**src/rtl/sr_latch_bank_sequencer.sv**
```systemverilog
`default_nettype none
// ============================================================================
// Module  : sr_latch_bank_sequencer
// Desc    : Round-robin write sequencer for a shared bank of NAND SR latches.
//           Drives timed active-low set/reset pulses; s_n=r_n=0 is never driven.
// Options : SR_SEQ_READBACK_VERIFY_EN - read back latch_q after recovery, one retry
// Rev     : 1.0  initial release
// ============================================================================

module sr_latch_bank_sequencer #(
    parameter int N_CELLS        = 8,
    parameter int ADDR_W         = 3,
    parameter int PULSE_CYCLES   = 2,
    parameter int RECOVER_CYCLES = 1
) (
    input  logic               clk,
    input  logic               rst,
    input  logic               req0_valid,
    output logic               req0_ready,
    input  logic [ADDR_W-1:0]  req0_addr,
    input  logic               req0_data,
    input  logic               req1_valid,
    output logic               req1_ready,
    input  logic [ADDR_W-1:0]  req1_addr,
    input  logic               req1_data,
    output logic [N_CELLS-1:0] latch_s_n,
    output logic [N_CELLS-1:0] latch_r_n,
    input  logic [N_CELLS-1:0] latch_q,
    output logic               busy,
    output logic               done,
    output logic               done_id,
    output logic               err
);

    localparam int c_cnt_max = (PULSE_CYCLES > RECOVER_CYCLES) ? PULSE_CYCLES : RECOVER_CYCLES;
    localparam int c_cnt_w   = (c_cnt_max > 1) ? $clog2(c_cnt_max) : 1;
    localparam logic [c_cnt_w-1:0] c_pulse_last = c_cnt_w'(PULSE_CYCLES - 1);
    localparam logic [c_cnt_w-1:0] c_recov_last = c_cnt_w'(RECOVER_CYCLES - 1);
    localparam logic [c_cnt_w-1:0] c_cnt_one    = c_cnt_w'(1);

    typedef enum logic [1:0] {
        ST_IDLE    = 2'd0,
        ST_PULSE   = 2'd1,
        ST_RECOVER = 2'd2
    } state_t;

    state_t             r_state, w_state_nxt;
    logic [c_cnt_w-1:0] r_cnt, w_cnt_nxt;
    logic [ADDR_W-1:0]  r_addr, w_addr_nxt;
    logic               r_data, w_data_nxt;
    logic               r_id, w_id_nxt;
    logic               r_ptr, w_ptr_nxt;
    logic               r_oor, w_oor_nxt;
    logic               r_retry, w_retry_nxt;
    logic [N_CELLS-1:0] r_s_n, w_s_n_nxt;
    logic [N_CELLS-1:0] r_r_n, w_r_n_nxt;
    logic               r_busy, w_busy_nxt;
    logic               r_done, w_done_nxt;
    logic               r_done_id, w_done_id_nxt;
    logic               r_err, w_err_nxt;

    logic               w_idle;
    logic               w_gnt0;
    logic               w_gnt1;
    logic               w_accept;
    logic [ADDR_W-1:0]  w_sel_addr;
    logic               w_sel_data;
    logic               w_sel_in_range;
    logic [N_CELLS-1:0] w_sel_mask;
    logic [N_CELLS-1:0] w_cap_mask;
    logic               w_rb_bad;

    // One-hot cell select; an out-of-range address selects nothing.
    function automatic logic [N_CELLS-1:0] f_cell_mask(input logic [ADDR_W-1:0] addr);
        logic [N_CELLS-1:0] m;
        m = '0;
        for (int i = 0; i < N_CELLS; i++) begin
            if (32'(addr) == i) m[i] = 1'b1;
        end
        return m;
    endfunction

    assign w_idle         = (r_state == ST_IDLE);
    assign w_gnt0         = w_idle & req0_valid & (~req1_valid | ~r_ptr);
    assign w_gnt1         = w_idle & req1_valid & (~req0_valid |  r_ptr);
    assign w_accept       = w_gnt0 | w_gnt1;
    assign w_sel_addr     = w_gnt1 ? req1_addr : req0_addr;
    assign w_sel_data     = w_gnt1 ? req1_data : req0_data;
    assign w_sel_in_range = (32'(w_sel_addr) < 32'(N_CELLS));
    assign w_sel_mask     = f_cell_mask(w_sel_addr);
    assign w_cap_mask     = f_cell_mask(r_addr);

`ifdef SR_SEQ_READBACK_VERIFY_EN
    assign w_rb_bad = ~r_oor & ((|(latch_q & w_cap_mask)) != r_data);
`else
    logic w_unused_q;
    assign w_unused_q = ^latch_q;
    assign w_rb_bad   = 1'b0;
`endif

    always_comb begin
        w_state_nxt   = r_state;
        w_cnt_nxt     = r_cnt;
        w_addr_nxt    = r_addr;
        w_data_nxt    = r_data;
        w_id_nxt      = r_id;
        w_ptr_nxt     = r_ptr;
        w_oor_nxt     = r_oor;
        w_retry_nxt   = r_retry;
        w_s_n_nxt     = '1;
        w_r_n_nxt     = '1;
        w_done_nxt    = 1'b0;
        w_done_id_nxt = r_done_id;
        w_err_nxt     = 1'b0;

        case (r_state)
            ST_IDLE: begin
                if (w_accept) begin
                    w_state_nxt = ST_PULSE;
                    w_cnt_nxt   = '0;
                    w_addr_nxt  = w_sel_addr;
                    w_data_nxt  = w_sel_data;
                    w_id_nxt    = w_gnt1;
                    w_oor_nxt   = ~w_sel_in_range;
                    w_retry_nxt = 1'b0;
                    if (req0_valid & req1_valid) w_ptr_nxt = ~r_ptr;
                    // Only one of the two vectors ever carries the low bit.
                    w_s_n_nxt   = w_sel_data ? ~w_sel_mask : '1;
                    w_r_n_nxt   = w_sel_data ? '1 : ~w_sel_mask;
                end
            end
            ST_PULSE: begin
                if (r_cnt == c_pulse_last) begin
                    w_state_nxt = ST_RECOVER;
                    w_cnt_nxt   = '0;
                end else begin
                    w_cnt_nxt = r_cnt + c_cnt_one;
                    w_s_n_nxt = r_s_n;
                    w_r_n_nxt = r_r_n;
                end
            end
            ST_RECOVER: begin
                if (r_cnt != c_recov_last) begin
                    w_cnt_nxt = r_cnt + c_cnt_one;
                end else if (w_rb_bad & ~r_retry) begin
                    w_state_nxt = ST_PULSE;
                    w_cnt_nxt   = '0;
                    w_retry_nxt = 1'b1;
                    w_s_n_nxt   = r_data ? ~w_cap_mask : '1;
                    w_r_n_nxt   = r_data ? '1 : ~w_cap_mask;
                end else begin
                    w_state_nxt   = ST_IDLE;
                    w_done_nxt    = 1'b1;
                    w_done_id_nxt = r_id;
                    w_err_nxt     = r_oor | w_rb_bad;
                end
            end
            default: begin
                w_state_nxt = ST_IDLE;
            end
        endcase

        w_busy_nxt = (w_state_nxt != ST_IDLE);
    end

    always_ff @(posedge clk or posedge rst) begin
        if (rst) begin
            r_state   <= ST_IDLE;
            r_cnt     <= '0;
            r_addr    <= '0;
            r_data    <= 1'b0;
            r_id      <= 1'b0;
            r_ptr     <= 1'b0;
            r_oor     <= 1'b0;
            r_retry   <= 1'b0;
            r_s_n     <= '1;
            r_r_n     <= '1;
            r_busy    <= 1'b0;
            r_done    <= 1'b0;
            r_done_id <= 1'b0;
            r_err     <= 1'b0;
        end else begin
            r_state   <= w_state_nxt;
            r_cnt     <= w_cnt_nxt;
            r_addr    <= w_addr_nxt;
            r_data    <= w_data_nxt;
            r_id      <= w_id_nxt;
            r_ptr     <= w_ptr_nxt;
            r_oor     <= w_oor_nxt;
            r_retry   <= w_retry_nxt;
            r_s_n     <= w_s_n_nxt;
            r_r_n     <= w_r_n_nxt;
            r_busy    <= w_busy_nxt;
            r_done    <= w_done_nxt;
            r_done_id <= w_done_id_nxt;
            r_err     <= w_err_nxt;
        end
    end

    assign req0_ready = w_gnt0;
    assign req1_ready = w_gnt1;
    assign latch_s_n  = r_s_n;
    assign latch_r_n  = r_r_n;
    assign busy       = r_busy;
    assign done       = r_done;
    assign done_id    = r_done_id;
    assign err        = r_err;

endmodule

`default_nettype wire

```
**config.mk**
```make
export PLATFORM = asap7
export DESIGN_NAME = sr_latch_bank_sequencer
export DESIGN_NICKNAME = d
export VERILOG_FILES = /design/src/rtl/sr_latch_bank_sequencer.sv
export SDC_FILE = /design/constraint.sdc
export NUM_CORES = 1
export LEC_CHECK = 0
export ABC_AREA = 1
export BUFFER_PORTS_ARGS = -buffer_cell BUFx4_ASAP7_75t_R
export CAP_MARGIN = 20
export CORE_MARGIN = 1.2
export CORE_UTILIZATION = 35
export CORNER = BC
export CTS_BUF_LIST = BUFx2_ASAP7_75t_R BUFx4_ASAP7_75t_R BUFx8_ASAP7_75t_R
export CTS_CLUSTER_DIAMETER = 20
export DETAILED_ROUTE_END_ITERATION = 12
export GPL_ROUTABILITY_DRIVEN = 0
export HOLD_SLACK_MARGIN = 3.0
export PLACE_DENSITY_LB_ADDON = 0.12
export SYNTH_ARGS = -nofsm -noshare
export SYNTH_HDL_FRONTEND = slang
export SYNTH_SLANG_ARGS = --single-unit
export TNS_END_PERCENT = 1
```
**constraint.sdc**
```tcl
# times in ps, capacitances in fF
create_clock -name clk -period 320 [get_ports clk]
set_clock_uncertainty 10 [all_clocks]
set_input_delay 16 -clock clk [delete_from_list [all_inputs] [get_ports clk]]
set_output_delay 16 -clock clk [all_outputs]
set_load 2 [all_outputs]
```
==> flow_summary.json, run 1 <==
{
  "routed_via_density": 5.110,
  "cts_hold_buffers": 0,
  "clockPowerShare_pct": 9.1,
  "reg2regPathDepth": 7,
  "pwr-share-seq_pct": 36.4,
  "rsz0062_at_grt": "false",
  "synth.yosys.seq_area_share_pct": 44.41,
  "clk_path_buf_depth": 2,
  "endpoint_kind": "flip-flop",
  "port-buffer-count": 32,
  "cts_max_level": 1,
  "fillers": 292,
  "placementRows": 27,
  "p_sw_w": 0.0002260,
  "timing.rr.end": "latch_r_n[4]",
  "grt_max_degree": 25,
  "criticalPathCategory": "flip-flop to flip-flop",
  "start_util_pct": 37.17,
  "critPathMostFrequentCell": "NOR2x2",
  "layout.nets": 222,
  "grt_pass1_vias": 1281,
  "ctsResizeCount": 0,
  "cts_tree": "done",
  "crit_chain": "NAND3x2 -> NOR2x2 -> INVx3 -> NAND2x2 -> NAND2x1 -> NOR2x2 -> AOI21x1",
  "routed-via-count": 1298,
  "fin_crit_ps": 224.6,
  "synth.area.top_cells": "DFFASRHQNx1 44%, AOI21x1 9.7%, INVx1 7.0%, AND2x2 6.8%, NOR3x1 6.3%",
  "cts_buffers": 3,
  "holdPathEnd": "latch_r_n[5]",
  "max_freq_ghz": 4.452,
  "maxCapViolCount": 0,
  "avgSynthCellArea_sq_um": 0.1423,
  "drc": 0,
  "grt_usage_pct": 4.707,
  "ys_types": 23,
  "syn_area_sq_um": 20.49,
  "intPower_w": 0.0002628,
  "combPwrFrac_pct": 54.4,
  "post-synth-top-area-cell": "DFFASRHQNx1",
  "area_growth_pct": 28.90,
  "die-area_sq_um": 101.0,
  "cts_root_buffer": "BUFx2",
  "min_period_over_period_pct": 70.19,
  "fp.dieH_um": 10.05,
  "p_leak_nw": 15.43,
  "ios": 42,
  "clk_pin_slew_worst_paths_ps": 28,
  "yosysTopAreaCellShare_pct": 44.41,
  "postCtsSetupBuffers": 0,
  "yosysMostFrequentCell": "INVx1",
  "core_area_sq_um": 55.11,
  "slew_headroom_pct": 41.92,
  "slowest_delay_ps": 67,
  "cellPowerDensity_nw_per_um2": 18520,
  "crit_required_ps": 333,
  "cp-start-kind": "flip-flop",
  "drv_slew": 0,
  "yosys-top-cells-count": "33 x INVx1, 24 x DFFASRHQNx1, 17 x AOI21x1, 16 x AND2x2, 9 x OAI21x1",
  "crit_slowest_cell": "DFFASRHQNx1",
  "ir_drop_v": 0.003794,
  "clkLatencyLatePin_ps": 35,
  "diodes": 0,
  "ys_ff_latch": 24,
  "postSynthCellCount": 144,
  "worstPathArrival_ps": 238,
  "firstDrtPassIters": 2,
  "p_total_w": 0.0004889,
  "routedWlPerCell_um": 1.398,
  "cts_sinks": 24,
  "path_max_fanout": 8,
  "min-delay-start": "req1_addr[0]",
  "status": "finished clean",
  "drt-initial-drc-count": 16,
  "holdPathStages": 4,
  "grt_pass1_wl_um": 604,
  "synthFlopType": "DFFASRHQNx1",
  "die_width_um": 10.05,
  "ys_warn_count": 1,
  "grt-ovfl-total": 0,
  "hold_path.class": "input port to flip-flop",
  "r2r_setup_slack_ps": 95,
  "hold_violations": 0,
  "setup_viol": 0,
  "timing.setup.tns_ps": 0,
  "ant_nets": 0,
  "drive_gt1_share_pct": 31.00,
  "r2r-start": "r_state[0]",
  "async_flop_share_pct": 100.0,
  "worstMarginPinSlew_ps": 185.9,
  "hpwl_um": 293.8,
  "swShare_pct": 46.24,
  "wl_um": 355
}
==> state kept, by name (all words and copies together) (netlist names) <==
signal     cells
latch_r_n      8
latch_s_n      8
r_state        2
busy           1
done           1
done_id        1
r_cnt          1
r_id           1
r_ptr          1
==> cell usage in the layout (no fill, tap or decap), types with 8 or more instances in the layout <==
master and n:
TIEHIx1 24, OAI21x1 9, DFFASRHQNx1 24, NAND2x1 8, NOR3x1 8, INVx1 33, BUFx4 32, AND2x2 16
AOI21x1 17
==> stage by stage <==
stage / instances / setup slack (ps) / hold slack (ps) / utilization [%] / area, sq um
floorplan: 167 / 111.6 / 25.16 / - / 21.49
global placement: 251 / 102.0 / 34.09 / 47.51 / 26.19
detailed placement: 251 / 99.71 / 36.18 / 47.51 / 26.19
CTS: 254 / 95.83 / 3.714 / 47.91 / 26.40
global route: 254 / 88.32 / 4.319 / 47.91 / 26.40
finish: 254 / 95.39 / 4.218 / 47.91 / 26.40
==> worst max path at each step <==
stage / slack [ps] / startpoint / depth (start not counted) / to
6_report: 95 / r_state[0] / 7 / latch_r_n[4]
5_1_grt: 88 / r_state[0] / 7 / latch_r_n[4]
4_1_cts: 96 / r_state[0] / 7 / latch_r_n[4]
3_5_place_dp: 100 / r_state[0] / 7 / latch_r_n[4]
3_3_place_gp: 102 / r_state[0] / 7 / latch_r_n[4]
2_1_floorplan: 112 / r_state[0] / 7 / latch_r_n[0]
==> worst max-delay path, delay by kind of cell, from the launching register on <==
family                 cells  cell delay, ps
AO/OA/AOI/OAI              1              13
buffers and inverters      1              14
flip-flops                 1              67
AND/OR/NAND/NOR            5             104
==> routing by layer <==
layer	vias up	wire length, um	track usage, %
M7	-	0	0
M5	0	10	1.433
M6	0	0	0
M3	66	164	8.799
M4	16	29	1.826
M2	690	150	10.94
M1	526	-	-
==> final cells by class <==
cell class / instances / area (sq um) / share of cell area, %
clock buffers: 3 / 0.2187 / 0.8283
inverters: 35 / 1.633 / 6.184
multi-input cells: 81 / 9.521 / 36.06
flip-flops and latches: 24 / 9.098 / 34.46
well taps: 54 / 1.575 / 5.964
tie cells: 25 / 1.094 / 4.141
repair buffers: 32 / 3.266 / 12.37
==> logic make-up (layout without fill, tap and decap cells) <==
kind of cell	Yosys count	in the layout	share of synthesized area (%)
compound gates	29	29	16.51
xor+xnor	2	2	1.566
buf+inv	37	70	8.683
flops	24	24	44.41
other cells	2	25	0.4270
simple gates	50	50	28.40
==> power groups by stage <==
| stage | combinational [W] | clock (W) | sequential (W) |
|---|---|---|---|
| global route | 0.000281 | 0.0000488 | 0.000180 |
| global placement | 0.000264 | 0 | 0.000180 |
| CTS | 0.000269 | 0.0000460 | 0.000178 |
| detailed placement | 0.000269 | 0 | 0.000182 |
| floorplan | 0.000212 | 0 | 0.000178 |
| finish | 0.000266 | 0.0000447 | 0.000178 |
(Power assumes the default switching activity.)
==> run 2, diff against run 1 <==
--- a/config.mk
+++ b/config.mk
@@ -5,7 +5,7 @@
 export SDC_FILE = /design/constraint.sdc
 export NUM_CORES = 1
 export LEC_CHECK = 0
-export ABC_AREA = 1
+export ABC_AREA = 0
 export BUFFER_PORTS_ARGS = -buffer_cell BUFx4_ASAP7_75t_R
 export CAP_MARGIN = 20
 export CORE_MARGIN = 1.2
==> constraint.sdc (replaced) <==
# times in ps, capacitances in fF
create_clock -name clk -period 230 [get_ports clk]
set_clock_uncertainty 10 [all_clocks]
set_input_delay 11.5 -clock clk [delete_from_list [all_inputs] [get_ports clk]]
set_output_delay 11.5 -clock clk [all_outputs]
set_load 2 [all_outputs]
==> run 2 against run 1 <==
Compared with the run above:
- hold slack improved by 1.8 ps
- combinational power is 7% higher
- count of clock-buffer cells in the layout stayed put
- first-iteration DRC count grew to 3.8 times the previous value
- critical path depth is 3 lower
- die area rose by 1.9%
- worst setup slack got worse by 87 ps
- largest power group unchanged
- non-clock buffer count increased by 20
- utilization shrank 0.27 points
- critical path type is now flip-flop to output port
- synthesized cell count grew 2.8%
==> flow_summary.json, run 2 <==
{
  "ys_types": 26,
  "ys_warn_count": 1,
  "post-synth-top-area-cell": "DFFASRHQNx1",
  "crit_chain": "NAND3x1 -> AO21x2 -> INVx3 -> BUFx4",
  "ir_drop_v": 0.003749,
  "wl_um": 442,
  "slew_headroom_pct": 54.94,
  "clkLatencyLatePin_ps": 37,
  "worstMarginPinSlew_ps": 144.2,
  "hpwl_um": 330,
  "endpoint_kind": "output port",
  "cellPowerDensity_nw_per_um2": 20850,
  "synthFlopType": "DFFASRHQNx1",
  "die-area_sq_um": 103.0,
  "max_freq_ghz": 4.510,
  "timing.setup.tns_ps": 0,
  "critPathBufInv": 2,
  "drc": 0,
  "postSynthCellCount": 148,
  "layout.nets": 238,
  "drive_gt1_share_pct": 33.64,
  "avgSynthCellArea_sq_um": 0.1420,
  "firstDrtPassIters": 3,
  "hold_violations": 0,
  "synth.yosys.seq_area_share_pct": 43.30,
  "grt-ovfl-total": 0,
  "cts_sinks": 24,
  "setup_viol": 0,
  "start_util_pct": 36.24,
  "grt_pass1_vias": 1441,
  "yosys-top-cells-count": "30 x INVx1, 24 x DFFASRHQNx1, 19 x AND3x1, 15 x AOI211x1, 11 x AND4x1",
  "ys_ff_latch": 24,
  "yosysTopAreaCellShare_pct": 43.30,
  "maxCapViolCount": 0,
  "syn_area_sq_um": 21.01,
  "async_flop_share_pct": 100.0,
  "hold_path.class": "input port to flip-flop",
  "die_width_um": 10.15,
  "critPathTopFamily": "flip-flops",
  "port-buffer-count": 32,
  "routedWlPerCell_um": 1.619,
  "fin_util_pct": 47.64,
  "grt_pass1_wl_um": 701,
  "min_period_over_period_pct": 96.40,
  "area_growth_pct": 31.44,
  "core_area_sq_um": 57.97,
  "cts_tree": "done",
  "ant_nets": 0,
  "worstPathArrival_ps": 200,
  "criticalPathCategory": "flip-flop to output port",
  "fillers": 315,
  "cts_root_buffer": "BUFx2",
  "cts_max_level": 1,
  "diodes": 0,
  "grt_max_degree": 21,
  "layout_commonest_cell": "BUFx4",
  "status": "finished clean",
  "crit_slowest_cell": "DFFASRHQNx1",
  "path_max_fanout": 18,
  "crit_required_ps": 209,
  "ios": 42,
  "cp.depth": 4,
  "rsz0062_at_grt": "false",
  "cts_buffers": 3,
  "slowest_delay_ps": 60,
  "cp-start-kind": "flip-flop",
  "grt_usage_pct": 5.391,
  "multiInputGateArea_sq_um": 9.287,
  "regArea_sq_um": 9.098,
  "hold_ws_ps": 5.998,
  "reg2regPathDepth": 7,
  "drv_slew": 0,
  "routed-via-count": 1583,
  "placementRows": 28,
  "p_leak_nw": 16.02,
  "clk_pin_slew_worst_paths_ps": 32,
  "fin_crit_ps": 221.7,
  "final_cell_mix": "32 x BUFx4, 30 x INVx1, 24 x DFFASRHQNx1, 24 x TIEHIx1, 19 x AND3x1",
  "clk_path_buf_depth": 2,
  "fp.dieH_um": 10.15,
  "holdPathStages": 5,
  "synth.area.top_cells": "DFFASRHQNx1 43%, AOI211x1 12%, AND3x1 7.9%, INVx1 6.2%, AND4x1 5.3%",
  "routed_via_density": 5.799,
  "yosysMostFrequentCell": "INVx1",
  "drt-initial-drc-count": 60
}
## run 2: per-layer routing
| layer | track usage, % | wire, um | vias up |
|---|---|---|---|
| M5 | 1.383 | 11 | 0 |
| M7 | 0 | 0 | - |
| M6 | 0 | 0 | 0 |
| M2 | 13.53 | 191 | 856 |
| M1 | - | - | 621 |
| M4 | 1.694 | 38 | 19 |
| M3 | 9.723 | 200 | 87 |
## run 2: power breakdown
part           switching [W]  internal, W
Combinational       0.000154     0.000131
Clock              0.0000518    0.0000206
Sequential         0.0000256     0.000193
Total               0.000231     0.000344
## run 2: tightest hold or removal path, cell delays in order
cell and delay [ps]:
BUFx2 10, BUFx4 19, INVx1 6, OA21x2 16
OAI21x1 7
## run 2: cell type report
class	count	share of cell area, %
Clock buffer	3	0.7920
Clock inverter	1	0.2640
Inverter	31	5.016
Multi-Input combinational cell	81	33.63
Sequential cell	24	32.95
Tap cell	56	5.913
Tie cell	25	3.960
Timing Repair Buffer	52	17.48
## run 2: final timing paths
path                             from  slack, ps           end
max                        r_state[1]          8    req1_ready
min in group asynchronous         rst         13  latch_s_n[3]
min reg2reg                      r_id         30          r_id
max reg2reg                r_state[0]         11  latch_r_n[7]
max in group asynchronous         rst        146    r_state[0]
min                        req1_valid          6          r_id
## run 2: metrics by stage
| step | instances | total power (W) | setup WS (ps) | cell area, sq um |
|---|---|---|---|---|
| CTS | 269 | 0.0005660 | 0.5950 | 27.26 |
| global route | 273 | 0.0005981 | 1.026 | 27.61 |
| floorplan | 171 | 0.0004620 | 61.49 | 22.02 |
| detailed placement | 251 | 0.0004870 | 28.26 | 25.94 |
| global placement | 251 | 0.0004831 | 31.48 | 25.94 |
| finish | 273 | 0.0005757 | 8.269 | 27.61 |
## run 2: kinds of logic (layout without fill, tap and decap cells)
logic type / count (synthesis) / count (layout) / synth area share [%]
DFF: 24 / 24 / 43.30
other: 2 / 25 / 0.4164
xor gates and xnor gates: 2 / 2 / 1.527
buffers and inverters: 41 / 87 / 12.07
AOI/OAI and AO/OA: 23 / 23 / 17.07
and+or+nand+nor: 56 / 56 / 25.61
## run 2: timing repair
| item | 4_1_cts | 5_1_grt |
|---|---|---|
| setup endpoints to repair | 1 | 1 |
| setup buffers | 1 | 4 |
| gates resized for setup | 0 | 0 |
| gates cloned | 0 | 0 |
| hold buffers | 13 | 0 |
| hold endpoints to repair | 9 | 0 |
==> run 3, diff against run 2 <==
--- a/config.mk
+++ b/config.mk
@@ -9,7 +9,7 @@
 export BUFFER_PORTS_ARGS = -buffer_cell BUFx4_ASAP7_75t_R
 export CAP_MARGIN = 20
 export CORE_MARGIN = 1.2
-export CORE_UTILIZATION = 35
+export CORE_UTILIZATION = 45
 export CORNER = BC
 export CTS_BUF_LIST = BUFx2_ASAP7_75t_R BUFx4_ASAP7_75t_R BUFx8_ASAP7_75t_R
 export CTS_CLUSTER_DIAMETER = 20
==> run 3 against run 2 <==
Compared with the run above:
- first-iteration DRC count shrank 48%
- power grew 1.9%
- die area shrank 17%
- sequential power is essentially flat
- sequential share of layout area grew 0.46 points
- count of clock-buffer cells in the layout grew 1
- register-to-register slack gained 4 ps
- utilization grew 15 points
- hold slack lost 1.7 ps
- maximum frequency grew 0.59%
- worst setup slack gained 1.3 ps
==> flow_summary.json, run 3 (same netlist as run 2, synthesis figures left out) <==
{
  "regArea_sq_um": 9.098,
  "status": "finished clean",
  "grt_pass1_vias": 1420,
  "routedWlPerCell_um": 1.579,
  "grt-ovfl-total": 0,
  "final_cells": 261,
  "setup_viol": 0,
  "diodes": 0,
  "core_area_sq_um": 43.74,
  "maxCapViolCount": 0,
  "drive_gt1_share_pct": 32.39,
  "multiInputGateArea_sq_um": 9.287,
  "ios": 42,
  "grt_pass1_wl_um": 674,
  "min_period_over_period_pct": 95.84,
  "hold_path.class": "input port to flip-flop",
  "wl_um": 412,
  "fin_util_pct": 62.27,
  "slew_headroom_pct": 55.86,
  "drt-initial-drc-count": 31,
  "timing.setup.tns_ps": 0,
  "fin_crit_ps": 220.4,
  "fp.dieH_um": 9.232,
  "grt_max_degree": 21,
  "fillers": 240,
  "grt_usage_pct": 5.998,
  "drc": 0,
  "path_max_fanout": 18,
  "endpoint_kind": "output port",
  "die_width_um": 9.232,
  "port-buffer-count": 32,
  "start_util_pct": 48.03,
  "cts_sinks": 24,
  "max_freq_ghz": 4.537,
  "layout.nets": 234,
  "drv_slew": 0,
  "layout_commonest_cell": "BUFx4",
  "clk_path_buf_depth": 2,
  "hold_violations": 0,
  "cp-start-kind": "flip-flop",
  "ir_drop_v": 0.004549,
  "crit_required_ps": 209,
  "cts_max_level": 1,
  "cts_buffers": 3,
  "ctsResizeCount": 0,
  "holdPathStages": 3,
  "worstMarginPinSlew_ps": 141.2,
  "final_cell_mix": "32 x BUFx4, 30 x INVx1, 24 x DFFASRHQNx1, 24 x TIEHIx1, 19 x AND3x1",
  "p_leak_nw": 15.84,
  "firstDrtPassIters": 5,
  "routed-via-count": 1521,
  "place_inst": 243,
  "hpwl_um": 321.3,
  "ant_nets": 0,
  "cts_tree": "done",
  "criticalPathCategory": "flip-flop to output port",
  "cellPowerDensity_nw_per_um2": 21530,
  "reg2regPathDepth": 6,
  "cts_root_buffer": "BUFx2",
  "placementRows": 24,
  "area_growth_pct": 29.63,
  "worstPathArrival_ps": 199,
  "rsz0062_at_grt": "false",
  "die-area_sq_um": 85.23,
  "clk_pin_slew_worst_paths_ps": 30,
  "clkLatencyLatePin_ps": 36,
  "routed_via_density": 5.828
}
run 3: cell types whose count changed in the layout (fill, tap and decap cells not counted):
cell | previous run | this run
BUFx2 | 16 | 13
BUFx3 | 7 | 5
BUFx6f | 0 | 1
BUFx8 | 0 | 1
INVx3 | 2 | 1
run 3: routing by layer:
| layer | GRT usage (%) | vias to the layer above | wire (um) |
|---|---|---|---|
| M5 | 1.964 | 0 | 15 |
| M2 | 14.77 | 810 | 176 |
| M3 | 10.85 | 80 | 193 |
| M1 | - | 613 | - |
| M7 | 0 | - | 0 |
| M6 | 0 | 0 | 0 |
| M4 | 1.701 | 18 | 27 |
run 3: stage by stage:
stage / setup slack, ps / total power (W) / cell area [sq um] / hold WS, ps
finish: 9.569 / 0.0005864 / 27.24 / 4.253
global route: 1.868 / 0.0006096 / 27.24 / 3.339
CTS: 6.152 / 0.0005798 / 26.83 / 3.383
detailed placement: 30.45 / 0.0004899 / 25.76 / 30.12
global placement: 32.13 / 0.0004862 / 25.76 / 29.50
floorplan: 61.49 / 0.0004620 / 22.02 / 14.86
run 3: timing repair:
item,4_1_cts,5_1_grt
endpoints found under the setup margin,1,1
setup buffers,1,3
hold buffers,8,2
hold endpoints to repair,9,2
pin swaps,0,0
run 3: critical path, cell delays in order, from the launching register on:
cell and delay (ps):
DFFASRHQNx1 60, NAND3x1 15, AO21x2 33, INVx3 24, BUFx4 27
run 3: where the power goes:
| part | switching [W] | total [W] | leakage, nW | internal, W |
|---|---|---|---|---|
| registers | 0.0000264 | 0.000219 | 3.01 | 0.000193 |
| logic | 0.000152 | 0.000283 | 12.5 | 0.000131 |
| clock network | 0.0000467 | 0.0000841 | 0.283 | 0.0000374 |
run 3: final cells by class:
| class | count | share of cell area [%] |
|---|---|---|
| clock buffer | 4 | 1.445 |
| inverter | 31 | 5.086 |
| multi-input combinational | 81 | 34.10 |
| sequential | 24 | 33.40 |
| tap | 48 | 5.139 |
| tie | 25 | 4.015 |
| timing repair buffer | 48 | 16.81 |
run 3: worst paths after layout:
kind	startpoint	to	slack, ps
setup / recovery	r_state[1]	req1_ready	10
hold / removal	req0_valid	r_id	4
setup reg to reg	r_state[1]	latch_s_n[5]	15
hold reg to reg	r_id	r_id	30
max in group asynchronous	rst	busy	146
min in group asynchronous	rst	latch_s_n[3]	14
